## src/rtl/mem_access_ctrl.sv

```systemverilog
// mem_access_ctrl: MEM-stage data-SRAM access sequencer (IDLE/REQ/DONE) with load alignment/extension.
// Optional feature: define MEM_ALIGN_CHECK_EN to raise address-error exceptions on misaligned half/word accesses.
module mem_access_ctrl (
  input  logic        cpu_clk_50M,
  input  logic        cpu_rst_n,
  input  logic [7:0]  mem_aluop,
  input  logic [31:0] mem_wd,
  input  logic [31:0] mem_din,
  input  logic [4:0]  mem_exccode,
  input  logic        flush,
  output logic        dsram_req,
  output logic        dsram_we,
  output logic [3:0]  dsram_be,
  output logic [31:0] dsram_addr,
  output logic [31:0] dsram_wdata,
  input  logic        dsram_ack,
  input  logic [31:0] dsram_rdata,
  output logic        stall_req_mem,
  output logic [31:0] ld_data,
  output logic [4:0]  exccode_o,
  output logic [31:0] badvaddr
);
  localparam logic [7:0] OP_LB  = 8'h90;
  localparam logic [7:0] OP_LBU = 8'h91;
  localparam logic [7:0] OP_LH  = 8'h92;
  localparam logic [7:0] OP_LHU = 8'h93;
  localparam logic [7:0] OP_LW  = 8'h94;
  localparam logic [7:0] OP_SB  = 8'h98;
  localparam logic [7:0] OP_SH  = 8'h99;
  localparam logic [7:0] OP_SW  = 8'h9A;
  localparam logic [4:0] EXC_NONE = 5'h10;
  localparam logic [4:0] EXC_ADEL = 5'h04;
  localparam logic [4:0] EXC_ADES = 5'h05;

  typedef enum logic [1:0] {IDLE, REQ, DONE} state_t;

  state_t      state_q, state_d;
  logic        kill_q, kill_d;
  logic        req_q, req_d;
  logic        we_q, we_d;
  logic [3:0]  be_q, be_d;
  logic [31:0] addr_q, addr_d;
  logic [31:0] wdata_q, wdata_d;
  logic [31:0] rword_q, rword_d;
  logic [7:0]  op_q, op_d;
  logic [1:0]  lo_q, lo_d;

  logic        is_byte, is_half, is_word, is_st, is_acc, mis, go;
  logic [3:0]  be_new;
  logic [31:0] wd_new;
  logic [7:0]  lane_b;
  logic [15:0] lane_h;

  assign is_byte = mem_aluop == OP_LB || mem_aluop == OP_LBU || mem_aluop == OP_SB;
  assign is_half = mem_aluop == OP_LH || mem_aluop == OP_LHU || mem_aluop == OP_SH;
  assign is_word = mem_aluop == OP_LW || mem_aluop == OP_SW;
  assign is_st   = mem_aluop == OP_SB || mem_aluop == OP_SH || mem_aluop == OP_SW;
  assign is_acc  = is_byte || is_half || is_word;

`ifdef MEM_ALIGN_CHECK_EN
  assign mis = ((is_half && mem_wd[0]) || (is_word && mem_wd[1:0] != 2'b00)) && mem_exccode == EXC_NONE;
`else
  assign mis = 1'b0;
`endif

  assign go     = is_acc && mem_exccode == EXC_NONE && !flush && !mis;
  assign be_new = is_byte ? 4'b0001 << mem_wd[1:0] : is_half ? 4'b0011 << {mem_wd[1], 1'b0} : 4'b1111;
  assign wd_new = is_byte ? {4{mem_din[7:0]}} : is_half ? {2{mem_din[15:0]}} : mem_din;

  // State and request/capture registers; reset abandons any transaction in flight.
  always_ff @(posedge cpu_clk_50M or negedge cpu_rst_n) begin
    if (!cpu_rst_n) begin
      state_q <= IDLE;
      kill_q  <= 1'b0;
      req_q   <= 1'b0;
      we_q    <= 1'b0;
      be_q    <= 4'b0;
      addr_q  <= 32'b0;
      wdata_q <= 32'b0;
      rword_q <= 32'b0;
      op_q    <= 8'b0;
      lo_q    <= 2'b0;
    end else begin
      state_q <= state_d;
      kill_q  <= kill_d;
      req_q   <= req_d;
      we_q    <= we_d;
      be_q    <= be_d;
      addr_q  <= addr_d;
      wdata_q <= wdata_d;
      rword_q <= rword_d;
      op_q    <= op_d;
      lo_q    <= lo_d;
    end
  end

  // Next state: launch in IDLE, hold until ack in REQ, one DONE cycle unless the access was flushed.
  always_comb begin
    state_d = state_q;
    kill_d  = kill_q;
    req_d   = req_q;
    we_d    = we_q;
    be_d    = be_q;
    addr_d  = addr_q;
    wdata_d = wdata_q;
    rword_d = rword_q;
    op_d    = op_q;
    lo_d    = lo_q;
    case (state_q)
      IDLE: if (go) begin
        state_d = REQ;
        kill_d  = 1'b0;
        req_d   = 1'b1;
        we_d    = is_st;
        be_d    = be_new;
        addr_d  = {mem_wd[31:2], 2'b00};
        wdata_d = wd_new;
        op_d    = mem_aluop;
        lo_d    = mem_wd[1:0];
      end
      REQ: begin
        kill_d = kill_q || flush;
        if (dsram_ack) begin
          state_d = (kill_q || flush) ? IDLE : DONE;
          kill_d  = 1'b0;
          req_d   = 1'b0;
          we_d    = 1'b0;
          be_d    = 4'b0;
          addr_d  = 32'b0;
          wdata_d = 32'b0;
          rword_d = dsram_rdata;
        end
      end
      default: state_d = IDLE;
    endcase
  end

  assign lane_b = rword_q[{lo_q, 3'b000} +: 8];
  assign lane_h = lo_q[1] ? rword_q[31:16] : rword_q[15:0];

  // Load result: lane select plus sign/zero extension, only presented in DONE.
  always_comb begin
    ld_data = 32'b0;
    if (state_q == DONE)
      ld_data = op_q == OP_LB  ? {{24{lane_b[7]}}, lane_b} :
                op_q == OP_LBU ? {24'b0, lane_b} :
                op_q == OP_LH  ? {{16{lane_h[15]}}, lane_h} :
                op_q == OP_LHU ? {16'b0, lane_h} :
                op_q == OP_LW  ? rword_q : 32'b0;
  end

  assign dsram_req     = req_q;
  assign dsram_we      = we_q;
  assign dsram_be      = be_q;
  assign dsram_addr    = addr_q;
  assign dsram_wdata   = wdata_q;
  assign stall_req_mem = cpu_rst_n && ((state_q == IDLE && go) || state_q == REQ);
  assign exccode_o     = mis ? (is_st ? EXC_ADES : EXC_ADEL) : mem_exccode;
  assign badvaddr      = (cpu_rst_n && mis) ? mem_wd : 32'b0;
endmodule
```

## config.mk

```make
export PLATFORM = asap7
export DESIGN_NAME = mem_access_ctrl
export DESIGN_NICKNAME = d
export VERILOG_FILES = /design/src/rtl/mem_access_ctrl.sv
export SDC_FILE = /design/constraint.sdc
export NUM_CORES = 1
export LEC_CHECK = 0
export ABC_AREA = 1
export BUFFER_PORTS_ARGS = -buffer_cell BUFx2_ASAP7_75t_R
export CAP_MARGIN = 5
export CORE_ASPECT_RATIO = 1.5
export CORE_MARGIN = 1.2
export CORE_UTILIZATION = 30
export CORNER = BC
export DETAILED_ROUTE_END_ITERATION = 10
export GPL_ROUTABILITY_DRIVEN = 1
export GPL_TIMING_DRIVEN = 0
export SKIP_LAST_GASP = 1
export SYNTH_ARGS = -nofsm -noshare
export SYNTH_HDL_FRONTEND = slang
export SYNTH_SLANG_ARGS = --single-unit
export TNS_END_PERCENT = 50
```

## constraint.sdc

```tcl
# times in ps, capacitances in fF
create_clock -name cpu_clk_50M -period 480 [get_ports cpu_clk_50M]
set_input_delay 24 -clock cpu_clk_50M [delete_from_list [all_inputs] [get_ports cpu_clk_50M]]
set_output_delay 24 -clock cpu_clk_50M [all_outputs]
set_load 1 [all_outputs]
```

Yosys cells after proc, flatten, opt, wreduce, memory -nomap -nowiden
Cells that the tools add are included.
{"block": "classes", "eq_ne": 18, "shift": 3, "mux": 31, "n_reduce_logical": 23}
{"op": "$mux 32", "n": 11}
{"op": "$pmux 32 s2", "n": 2}
{"op": "$eq 8x8->1 const B", "n": 13}
{"op": "$shiftx 32x6->8", "n": 1}
{"op": "$mux 16", "n": 1}
{"op": "$mux 4", "n": 4}
{"op": "$logic_or 1x1->1", "n": 11}
{"op": "$pmux 4 s2", "n": 1}
{"op": "$reduce_and 2->1", "n": 4}
{"op": "$mux 2", "n": 3}
{"op": "$pmux 1 s2", "n": 3}
{"op": "$eq 5x5->1 const B", "n": 1}
{"op": "$mux 1", "n": 5}
{"op": "$logic_and 1x1->1", "n": 4}
{"op": "$ne 2x2->1 const B", "n": 2}
{"op": "$pmux 2 s2", "n": 1}
{"op": "$shl 1x2->4 const A", "n": 1}
{"op": "$shl 2x2->4 const A", "n": 1}
{"op": "$reduce_and 3->1", "n": 1}
{"op": "$eq 2x1->1 const B", "n": 1}
{"op": "$eq 2x2->1 const B", "n": 1}
{"op": "$logic_not 2->1", "n": 1}
{"op": "$reduce_bool 2->1", "n": 1}
{"op": "$logic_not 1->1", "n": 1}
{"block": "word_totals", "ff_bits": 115, "inputBits": 113, "output_inout_bits": 140, "wordCells": 85}

Logic depth before layout (Yosys ltp)
Gate-level depths: netlist of the first run.
{"block": "depth", "word_depth": 10, "ltp_mapped": 9, "mapped_depth_nobuf": 8}

Least setup slack after synthesis of the first run
No wires, ideal clock.
{"block": "synth_timing", "path_kind": "register to output", "startpoint": "register op_q[3]", "endpoint": "output port ld_data[21]", "arrival_ps": 189.1, "required_time_ps": 456.0, "slack_ps": 266.9, "stages_incl_launch_ff": 8, "path_buffers": 1, "cell_sequence": "DFFASRHQNx1 > NAND2x2 > NOR3x2 > NAND2x2 > NOR2x2 > AOI21x1 > BUFx6f > AOI21x1"}
{"block": "synth_between", "elab_chain_cells": 7, "word_cells_on_any_way": 11, "cone_classes": "5 x eq/ne; 6 x mux"}
{"item": "from (decl)", "line": "45", "rtl": "logic [7:0] op_q, op_d;"}
{"item": "from (signal assigned)", "line": "92", "rtl": "op_q <= op_d;"}
{"item": "$eq 8x8->1", "line": "149", "rtl": "op_q == OP_LW ? rword_q : 32'b0;"}
{"item": "$mux 32", "line": "149"}
{"item": "$mux 32", "line": "148", "rtl": "op_q == OP_LHU ? {16'b0, lane_h} :"}
{"item": "$mux 32", "line": "147", "rtl": "op_q == OP_LH ? {{16{lane_h[15]}}, lane_h} :"}
{"item": "$mux 32", "line": "146", "rtl": "op_q == OP_LBU ? {24'b0, lane_b} :"}
{"item": "$mux 32 *", "line": "145", "rtl": "ld_data = op_q == OP_LB ? {{24{lane_b[7]}}, lane_b} :"}
{"item": "$mux 32 *", "line": "144", "rtl": "if (state_q == DONE)"}
{"item": "to (decl)", "line": "19", "rtl": "output logic [31:0] ld_data,"}
Mark *: on every way between the ends. The rest lies on a longest branch, timed or not.

Worst setup path in the final report of the first run
{"block": "layout_timing", "startpoint": "register op_q[3]", "endpoint": "output port ld_data[26]"}
The elaborated chain is that of the path after synthesis.

==> results.py, run 1 <==
metrics = {
    "outcome": {
        "status": "complete, no violations",
    },
    "routing": {
        "num_vias": 8963,
        "routed_wl_um": 3050,
        "postRouteAntennaNets": 0,
        "avgViaCountPerCell": 5.50,
        "drtIter0Drc": 59,
        "drt_pre_antenna_iters": 4,
        "wl_per_cell_um": 1.87,
        "drcViolationCount": 0,
    },
    "timing": {
        "fin_crit_ps": 314,
        "fmax_mhz": 3180,
        "fin_setup_tns_ps": 0,
        "finalHoldViolations": 0,
        "min_period_over_period": 0.655,
        "worst_pin_slew_ps": 114,
        "rsz0062_at_grt": "false",
        "maxSlewHeadroom": 0.645,
        "slew_violations": 0,
        "setup_viol": 0,
        "skew_ps": 5.11,
    },
    "clock_network": {
        "htreeDepth": 4,
        "cts_buffers": 17,
        "cts_resized": 0,
        "clock_sinks": 113,
        "cts_tree": "done",
        "clkLatencyLatePin_ps": 58,
        "clkTransAtPathRegs_ps": 9,
        "cts_root_buf": "BUFx8",
        "clockBufferDepth": 2,
    },
    "setup_path": {
        "critPathArrivalTime_ps": 290,
        "crit_type": "reg -> out",
        "worstSetupStartpointType": "flop",
        "cp-endpoint": "ld_data[26]",
        "crit_required_ps": 456,
        "r2r_end": "rword_q[20]$_DFFE_PN0P_",
        "ff2ff_setup_slack_ps": 255,
        "crit_start": "op_q[3]$_DFFE_PN0P_",
        "r2r_cells": 8,
        "cp_max_fo": 10,
        "reg2reg_from": "state_q[0]$_DFFE_PN0P_",
        "end_kind": "primary output",
    },
    "power_and_ir_drop": {
        "leakagePower_nw": 93.8,
        "p_per_area_nw_per_um2": 6330,
        "ir_worst_vdd_mv": 3.03,
    },
    "cells_and_area": {
        "nets": 1561,
        "diodes": 0,
        "layout-drive-gt1-share": 0.462,
        "fin_util": 0.450,
        "area_growth_pct": 48.0,
    },
    "placement": {
        "gp_congestion": 0.557,
        "dp_hpwl_um": 2390,
        "io_buffers": 215,
    },
    "floorplanning": {
        "dieWidth_um": 18.0,
        "dieArea_um2": 464,
        "rows": 86,
        "io_pins": 253,
        "core-area_um2": 360,
        "initial_utilization": 0.304,
        "die_y_um": 25.8,
    },
    "logic_synthesis": {
        "synthTopCellsByCount": "INVx1, DFFASRHQNx1, NOR2x1",
        "ys_ff_latch": 113,
        "netlist.area_leader.share": 0.392,
        "synth_area_um2": 109,
        "yosysTopAreaCell": "DFFASRHQNx1",
        "synth_ff_type": "DFFASRHQNx1",
        "synth_area_leaders": "DFFASRHQNx1, OAI21x1, NOR2x1",
        "yosys_warnings": 1,
        "yosysSeqAreaShare": 0.392,
        "syn_inst": 821,
        "synth.most_common_cell": "INVx1",
        "yosysUniqueCellTypes": 28,
        "syn-mean-instance-area_um2": 0.133,
        "ys_async_sr_fraction": 1.00,
    },
    "grt": {
        "grt_remaining_overflow": 0,
        "grt_pass1_vias": 9039,
        "grt_pass1_wl_um": 4780,
        "grt.total_usage": 0.0820,
        "grt_max_degree": 55,
    },
    "min_path": {
        "hold_class": "in -> reg",
    },
    "flow_run": {
        "maxCapViolCount": 0,
    },
}
-- metrics by stage --
step | hold slack [ps] | instance area (um^2) | worst slack [ps] | cells | power, mW
2_1_floorplan | 7.10 | 116 | 267 | 966 | 0.374
3_3_place_gp | 37.6 | 136 | 194 | 1353 | 0.428
3_5_place_dp | 27.9 | 137 | 229 | 1355 | 0.429
4_1_cts | 0.0244 | 162 | 165 | 1629 | 1.03
5_1_grt | 1.10 | 162 | 151 | 1630 | 1.05
6_report | 2.22 | 162 | 166 | 1630 | 1.02
-- state kept, by name (all words and copies together), names as in the netlist --
signal       cells
dsram_addr      30
dsram_be         4
dsram_req        1
dsram_wdata     32
dsram_we         1
kill_q           1
lo_q             2
op_q             8
rword_q         32
state_q          2
-- per-layer routing --
metal  vias up  wire, um  global-route usage
M7           -         0                   0
M2        4761      1040               0.157
M6           0         0                   0
M4         151       247              0.0327
M1        3625         -                   -
M5           2       158              0.0309
M3         424      1610               0.178
-- cells in the final DEF, fill, tap and decap left out, types with 26 or more instances in the layout --
cell type    count
NOR2x1         102
NAND3x1         26
AO21x1          49
INVx1          133
TIEHIx1        113
DFFASRHQNx1    113
TIELOx1         34
AOI21x1         68
NAND2x2         46
BUFx2          522
OAI21x1         82
NAND2x1         46
-- critical path, cell delays in order (launching register included) --
cell and delay (ps):
DFFASRHQNx1 53, NAND2x2 24, NOR3x2 25, NAND2x2 14, NOR2x2 19, AOI21x1 38
BUFx6f 26, AOI21x1 8, BUFx2 16
-- how the worst min path moves through the flow --
stage	start	slack [ps]	cells after the start	endpoint
2_1_floorplan	cpu_rst_n	7	0	dsram_addr[10]$_DFFE_PN0P_
3_3_place_gp	op_q[4]$_DFFE_PN0P_	38	1	op_q[4]$_DFFE_PN0P_
3_5_place_dp	cpu_rst_n	28	1	rword_q[11]$_DFFE_PN0P_
4_1_cts	dsram_rdata[27]	0.02	4	rword_q[27]$_DFFE_PN0P_
5_1_grt	dsram_rdata[23]	1	4	rword_q[23]$_DFFE_PN0P_
6_report	mem_wd[15]	2	5	dsram_addr[15]$_DFFE_PN0P_
-- report_power, final --
group          switching [mW]  internal, mW
Clock                   0.173         0.385
Combinational          0.0748        0.0864
Sequential             0.0166         0.287
Total                   0.265         0.758
-- cells by family after synthesis --
kind of cell / share of synthesized area
AND/OR/NAND/NOR: 0.276
buffers and inverters: 0.124
AO/OA/AOI/OAI: 0.207
flip-flops: 0.392
other: 0.000800
-- repair_timing --
action | in CTS | in global routing
setup buffers | 0 | 0
hold buffers | 245 | 1
setup endpoints to repair | 0 | 0
endpoints found under the hold margin | 151 | 1
-- cell type report --
type                    instances  area [um^2]
inverters                     136         6.02
clock buffers                  25         6.52
repair buffers                463         34.3
well taps                     172         5.02
tie cells                     147         6.43
flip-flops and latches        113         42.8
multi-input cells             489         52.8
fillers                      1906          198
plain buffers                  81         7.57
clock inverters                 4        0.292
Power figures use the tool's default switching activity.
==> run 2: changes to the inputs <==
- ABC_AREA: 1 -> 0
- clock period: 480 -> 260 ps (I/O delays scaled with it)
==> run 2 against run 1 <==
Sequential power increased by 58%. Flip-flop and latch count unchanged. Synthesized area decreased by 13%. Die area decreased by 11%. Synthesized cell count decreased by 12%. Critical path type unchanged. Critical endpoint is now ld_data[29].
==> results.py, run 2 <==
metrics = {
    "cells_and_area": {
        "diodes": 0,
        "mostFrequentLayoutCells": "BUFx2, DFFASRHQNx1, TIEHIx1",
        "area_growth_pct": 61.2,
        "fin_cells": 1579,
        "nets": 1520,
        "seqCellArea_um2": 42.8,
        "multi_input_area_um2": 41.3,
        "layout-drive-gt1-share": 0.519,
        "fillers": 1656,
        "finish.instance_area_um2": 154,
        "final_common_cell": "BUFx2",
    },
    "logic_synthesis": {
        "yosysTopAreaCell": "DFFASRHQNx1",
        "ys_async_sr_fraction": 1.00,
        "syn_inst": 721,
        "yosysUniqueCellTypes": 30,
        "yosysSeqAreaShare": 0.449,
        "netlist.area_leader.share": 0.449,
        "syn-mean-instance-area_um2": 0.132,
        "yosys_warnings": 1,
        "synth_area_leaders": "DFFASRHQNx1, AO21x1, BUFx2",
        "synthTopCellsByCount": "DFFASRHQNx1, AO21x1, INVx1",
        "synth.most_common_cell": "DFFASRHQNx1",
        "ys_ff_latch": 113,
        "synth_area_um2": 95.3,
        "synth_ff_type": "DFFASRHQNx1",
    },
    "floorplanning": {
        "initial_utilization": 0.305,
        "dieWidth_um": 17.0,
        "die_y_um": 24.2,
        "rows": 80,
        "dieArea_um2": 411,
        "io_pins": 253,
        "core-area_um2": 313,
    },
    "clock_network": {
        "cts_buffers": 17,
        "clkLatencyLatePin_ps": 58,
        "clock_sinks": 113,
        "cts_root_buf": "BUFx8",
        "clkTransAtPathRegs_ps": 9,
        "cts_tree": "done",
        "htreeDepth": 4,
        "clockBufferDepth": 2,
    },
    "timing": {
        "worst_pin_slew_ps": 92.2,
        "finalHoldViolations": 0,
        "min_period_over_period": 0.983,
        "whs_ps": 1.31,
        "slew_violations": 0,
        "setup_viol": 0,
        "fmax_mhz": 3910,
        "final.setup.worst_slack_ps": 4.45,
        "rsz0062_at_grt": "true",
        "maxSlewHeadroom": 0.712,
        "fin_crit_ps": 256,
        "skew_ps": 3.88,
    },
    "setup_path": {
        "critPathArrivalTime_ps": 243,
        "worstSetupStartpointType": "flop",
        "cp_max_fo": 5,
        "crit_chain": "AND2x2 -> AOI211x1 -> AOI211x1 -> OR3x1 -> BUFx6f -> BUFx6f -> AOI21x1 -> BUFx2",
        "crit_slowest_cell": "DFFASRHQNx1",
        "reg2reg_from": "state_q[1]$_DFFE_PN0P_",
        "r2r_end": "dsram_wdata[29]$_DFFE_PN0P_",
        "ff2ff_setup_slack_ps": 9,
        "crit_type": "reg -> out",
        "crit_required_ps": 247,
        "critPathMaxStageDelay_ps": 52,
        "end_kind": "primary output",
        "r2r_cells": 9,
    },
    "min_path": {
        "hold_start": "flush",
        "hold_class": "in -> reg",
        "min_path_cells": 5,
        "whs_endpoint": "state_q[1]$_DFFE_PN0P_",
    },
    "power_and_ir_drop": {
        "leakagePower_nw": 97.3,
        "p_per_area_nw_per_um2": 12100,
        "power.total_mw": 1.86,
        "ir_worst_vdd_mv": 6.67,
    },
    "placement": {
        "placed_cell_area_um2": 123,
        "io_buffers": 215,
        "dp.cells": 1243,
        "pre_cts_ws_ps": 21.2,
        "dp_hpwl_um": 2320,
        "gp_congestion": 0.546,
    },
    "routing": {
        "wl_per_cell_um": 1.98,
        "avgViaCountPerCell": 5.83,
        "postRouteAntennaNets": 0,
        "num_vias": 9210,
        "drcViolationCount": 0,
        "drt_pre_antenna_iters": 4,
        "routed_wl_um": 3120,
        "drtIter0Drc": 143,
    },
    "grt": {
        "grt_pass1_vias": 8719,
        "grt.total_usage": 0.0909,
        "grt_remaining_overflow": 0,
        "grt_pass1_wl_um": 4660,
        "grt_max_degree": 51,
    },
    "flow_run": {
        "maxCapViolCount": 0,
    },
    "outcome": {
        "status": "complete, no violations",
    },
}
## run 2: cell types whose count changed in the layout (fill, tap and decap cells not counted), sizes merged, moves of 56 or more
cell / delta
AND3: +56
AO21: +63
BUF: +67
NAND2: -62
NOR2: -66
OAI21: -80
## run 2: worst max path at each step
stage / startpoint / endpoint / slack (ps)
finish: rword_q[7]$_DFFE_PN0P_ / ld_data[29] / 4
global route: rword_q[7]$_DFFE_PN0P_ / ld_data[26] / -5
CTS: lo_q[1]$_DFFE_PN0P_ / ld_data[1] / -2
detailed placement: lo_q[1]$_DFFE_PN0P_ / ld_data[23] / 21
global placement: cpu_rst_n / stall_req_mem / 8
floorplan: state_q[1]$_DFFE_PN0P_ / dsram_be[0]$_DFFE_PN0P_ / 47
## run 2: through the flow
stage                     utilization  TNS, ps
final                           0.492        0
after detailed placement        0.392        0
after floorplan                     -        0
after global routing            0.492    -64.4
after CTS                       0.481    -6.62
after global placement          0.390        0
## run 2: metal layers
layer / vias up / track usage / wire length [um] / part of all wire
M5: 0 / 0.0205 / 74 / 0.024
M2: 4881 / 0.180 / 1040 / 0.33
M3: 663 / 0.190 / 1560 / 0.50
M6: 0 / 0 / 0 / 0
M7: - / 0 / 0 / 0
M4: 80 / 0.0535 / 443 / 0.14
M1: 3586 / - / - / -
## run 2: logic make-up (layout without fill, tap and decap cells)
logic type             count (synthesis)  count (layout)  synth area share
other                                  2             147          0.000918
buffers and inverters                185             738             0.122
flip-flops                           113             113             0.449
AND/OR/NAND/NOR                      221             221             0.206
AO/OA/AOI/OAI                        200             200             0.221
## run 2: final cells by class
| cell class | count | area share |
|---|---|---|
| plain buffers | 87 | 0.0503 |
| well taps | 160 | 0.0304 |
| multi-input cells | 421 | 0.269 |
| tie cells | 147 | 0.0418 |
| clock inverters | 5 | 0.00294 |
| repair buffers | 523 | 0.254 |
| flip-flops and latches | 113 | 0.279 |
| clock buffers | 26 | 0.0454 |
| inverters | 97 | 0.0279 |
## run 2: what timing repair did
item	in CTS	in global routing
setup buffers	5	3
pin swaps	3	2
endpoints found under the setup margin	31	31
hold endpoints to repair	193	23
gates cloned	1	0
hold buffers	260	37
gates resized for setup	17	14
## run 2: critical path, delay by kind of cell, from the launching register on
family	cells	cell delay, ps
AOI/OAI and AO/OA	3	34
buffers and inverters	3	48
DFF	1	52
and+or+nand+nor	2	49
## run 2: power by group
group | total, mW | switching (mW) | internal [mW] | leakage [nW]
registers | 0.480 | 0.0124 | 0.467 | 12.6
clock network | 1.11 | 0.338 | 0.770 | 7.25
logic | 0.269 | 0.118 | 0.151 | 77.5
total | 1.86 | 0.469 | 1.39 | 97.3
==> run 3: changes to the inputs <==
- PLACE_DENSITY: unset -> 0.56
==> run 3 against run 2 <==
The flow now finishes with violations (setup timing). Via count is 1.3% higher. Utilization decreased by 0.098 points. Flip-flop and latch count is the same. Non-clock buffer count increased by 5. Design area fell by 0.20%. Die area unchanged. Clock power down 5%. Highest routed layer unchanged. Sequential power hardly changed. Combinational power hardly changed.
==> results.py, run 3 (synthesis gave the netlist of run 2 again) <==
metrics = {
    "outcome": {
        "status": "finished with violations",
        "violations": "setup timing",
    },
    "routing": {
        "routed_wl_um": 3150,
        "drtIter0Drc": 134,
        "drcViolationCount": 0,
        "avgViaCountPerCell": 5.89,
        "wl_per_cell_um": 1.99,
        "postRouteAntennaNets": 0,
        "drt_pre_antenna_iters": 4,
        "num_vias": 9331,
    },
    "setup_path": {
        "worstSetupStartpointType": "flop",
        "crit_type": "reg -> reg",
        "critPathArrivalTime_ps": 304,
        "cp_max_fo": 10,
        "end_kind": "flop",
        "critPathMaxStageDelay_ps": 55,
        "crit_slowest_cell": "DFFASRHQNx1",
        "crit_start": "state_q[1]$_DFFE_PN0P_",
        "crit_required_ps": 304,
        "reg2reg_from": "state_q[1]$_DFFE_PN0P_",
        "crit_chain": "INVx1 -> OR5x1 -> OR5x1 -> BUFx6f -> BUFx12f -> AO221x1 -> BUFx2 -> NAND2x1 -> BUFx2",
    },
    "timing": {
        "setup_viol": 1,
        "fin_crit_ps": 260,
        "slew_violations": 0,
        "min_period_over_period": 1.00,
        "worst_pin_slew_ps": 107,
        "final.setup.worst_slack_ps": -0.0780,
        "rsz0062_at_grt": "true",
        "fmax_mhz": 3850,
        "maxSlewHeadroom": 0.665,
        "finalHoldViolations": 0,
        "skew_ps": 4.22,
        "whs_ps": 1.39,
    },
    "power_and_ir_drop": {
        "internal-power_mw": 1.32,
        "p_seq_frac": 0.267,
        "p_per_area_nw_per_um2": 11700,
        "power.switching_mw": 0.473,
        "ir_worst_vdd_mv": 5.96,
        "p_sw_frac": 0.263,
        "power.total_mw": 1.80,
        "clkPwrFrac": 0.583,
        "pwr-share-comb": 0.150,
        "leakagePower_nw": 96.6,
    },
    "clock_network": {
        "htreeDepth": 4,
        "cts_buffers": 17,
        "cts_tree": "done",
        "clock_sinks": 113,
        "clkTransAtPathRegs_ps": 10,
        "clkLatencyLatePin_ps": 58,
        "clockBufferDepth": 2,
        "cts_root_buf": "BUFx8",
    },
    "grt": {
        "grt_use_m3": 0.192,
        "grt_pass1_vias": 8692,
        "grt_max_degree": 45,
        "busiest_layer": "M3",
        "grt_remaining_overflow": 0,
        "grt.total_usage": 0.0908,
        "m2_usage": 0.179,
        "grt_use_m4": 0.0529,
        "grt_pass1_wl_um": 4660,
    },
    "floorplanning": {
        "core-area_um2": 313,
        "initial_utilization": 0.305,
        "rows": 80,
        "dieArea_um2": 411,
        "die_y_um": 24.2,
        "io_pins": 253,
        "dieWidth_um": 17.0,
    },
    "placement": {
        "placed_cell_area_um2": 123,
        "pre_cts_ws_ps": 21.1,
        "dp.cells": 1243,
        "io_buffers": 215,
        "dp_hpwl_um": 2340,
        "gp_congestion": 0.542,
    },
    "cells_and_area": {
        "fillers": 1736,
        "nets": 1525,
        "final_common_cell": "BUFx2",
        "diodes": 0,
        "finish.instance_area_um2": 153,
        "layout-drive-gt1-share": 0.521,
        "area_growth_pct": 60.8,
        "fin_cells": 1583,
        "mostFrequentLayoutCells": "BUFx2, DFFASRHQNx1, TIEHIx1",
    },
    "flow_run": {
        "maxCapViolCount": 0,
    },
    "min_path": {
        "hold_class": "in -> reg",
        "hold_start": "mem_wd[24]",
    },
}
run 3: final timing paths:
path | slack, ps | cells after the start | to
worst max-delay path | -0.08 | 9 | dsram_wdata[29]$_DFFE_PN0P_
worst min-delay path | 1 | 5 | dsram_addr[24]$_DFFE_PN0P_
worst max register to register | -0.08 | 9 | dsram_wdata[29]$_DFFE_PN0P_
worst min register to register | 40 | 1 | state_q[1]$_DFFE_PN0P_
max in group asynchronous | 204 | 6 | kill_q$_DFFE_PN0P_
min in group asynchronous | 14 | 5 | dsram_addr[21]$_DFFE_PN0P_
run 3: layer usage:
metal,routed length [um],part of all wire
M5,78,0.025
M4,424,0.13
M3,1590,0.50
M2,1060,0.34
M7,0,0
M6,0,0
run 3: through the flow:
stage               utilization  TNS (ps)
floorplan                     -         0
global route              0.491     -84.1
CTS                       0.478     -17.5
finish                    0.491   -0.0780
detailed placement        0.392         0
global placement          0.390         0
run 3: critical path, delay by kind of cell (launching register included):
family | cells | cell delay (ps)
and+or+nand+nor | 3 | 78
buffers and inverters | 5 | 88
AOI/OAI and AO/OA | 1 | 22
DFF | 1 | 55
run 3: final cells by class:
class	count	area [um^2]	share of cell area
Sequential cell	113	42.8	0.279
Multi-Input combinational cell	421	41.3	0.269
Timing Repair Buffer	529	39.4	0.257
Buffer	86	7.46	0.0487
Tie cell	147	6.43	0.0419
Clock buffer	23	6.33	0.0413
Tap cell	160	4.67	0.0304
Inverter	97	4.29	0.0280
Clock inverter	7	0.598	0.00390
run 3: what timing repair did:
action / CTS / global route
gates resized for setup: 17 / 15
hold endpoints to repair: 140 / 28
endpoints found under the setup margin: 32 / 35
pin swaps: 1 / 3
gates cloned: 1 / 0
setup buffers: 3 / 4
hold buffers: 258 / 46
run 3: power groups by stage:
stage / logic [mW] / clock network (mW) / registers, mW
3_3_place_gp: 0.177 / 0 / 0.491
6_report: 0.270 / 1.05 / 0.480
4_1_cts: 0.253 / 1.06 / 0.480
2_1_floorplan: 0.0997 / 0 / 0.486
5_1_grt: 0.285 / 1.08 / 0.480
3_5_place_dp: 0.182 / 0 / 0.488
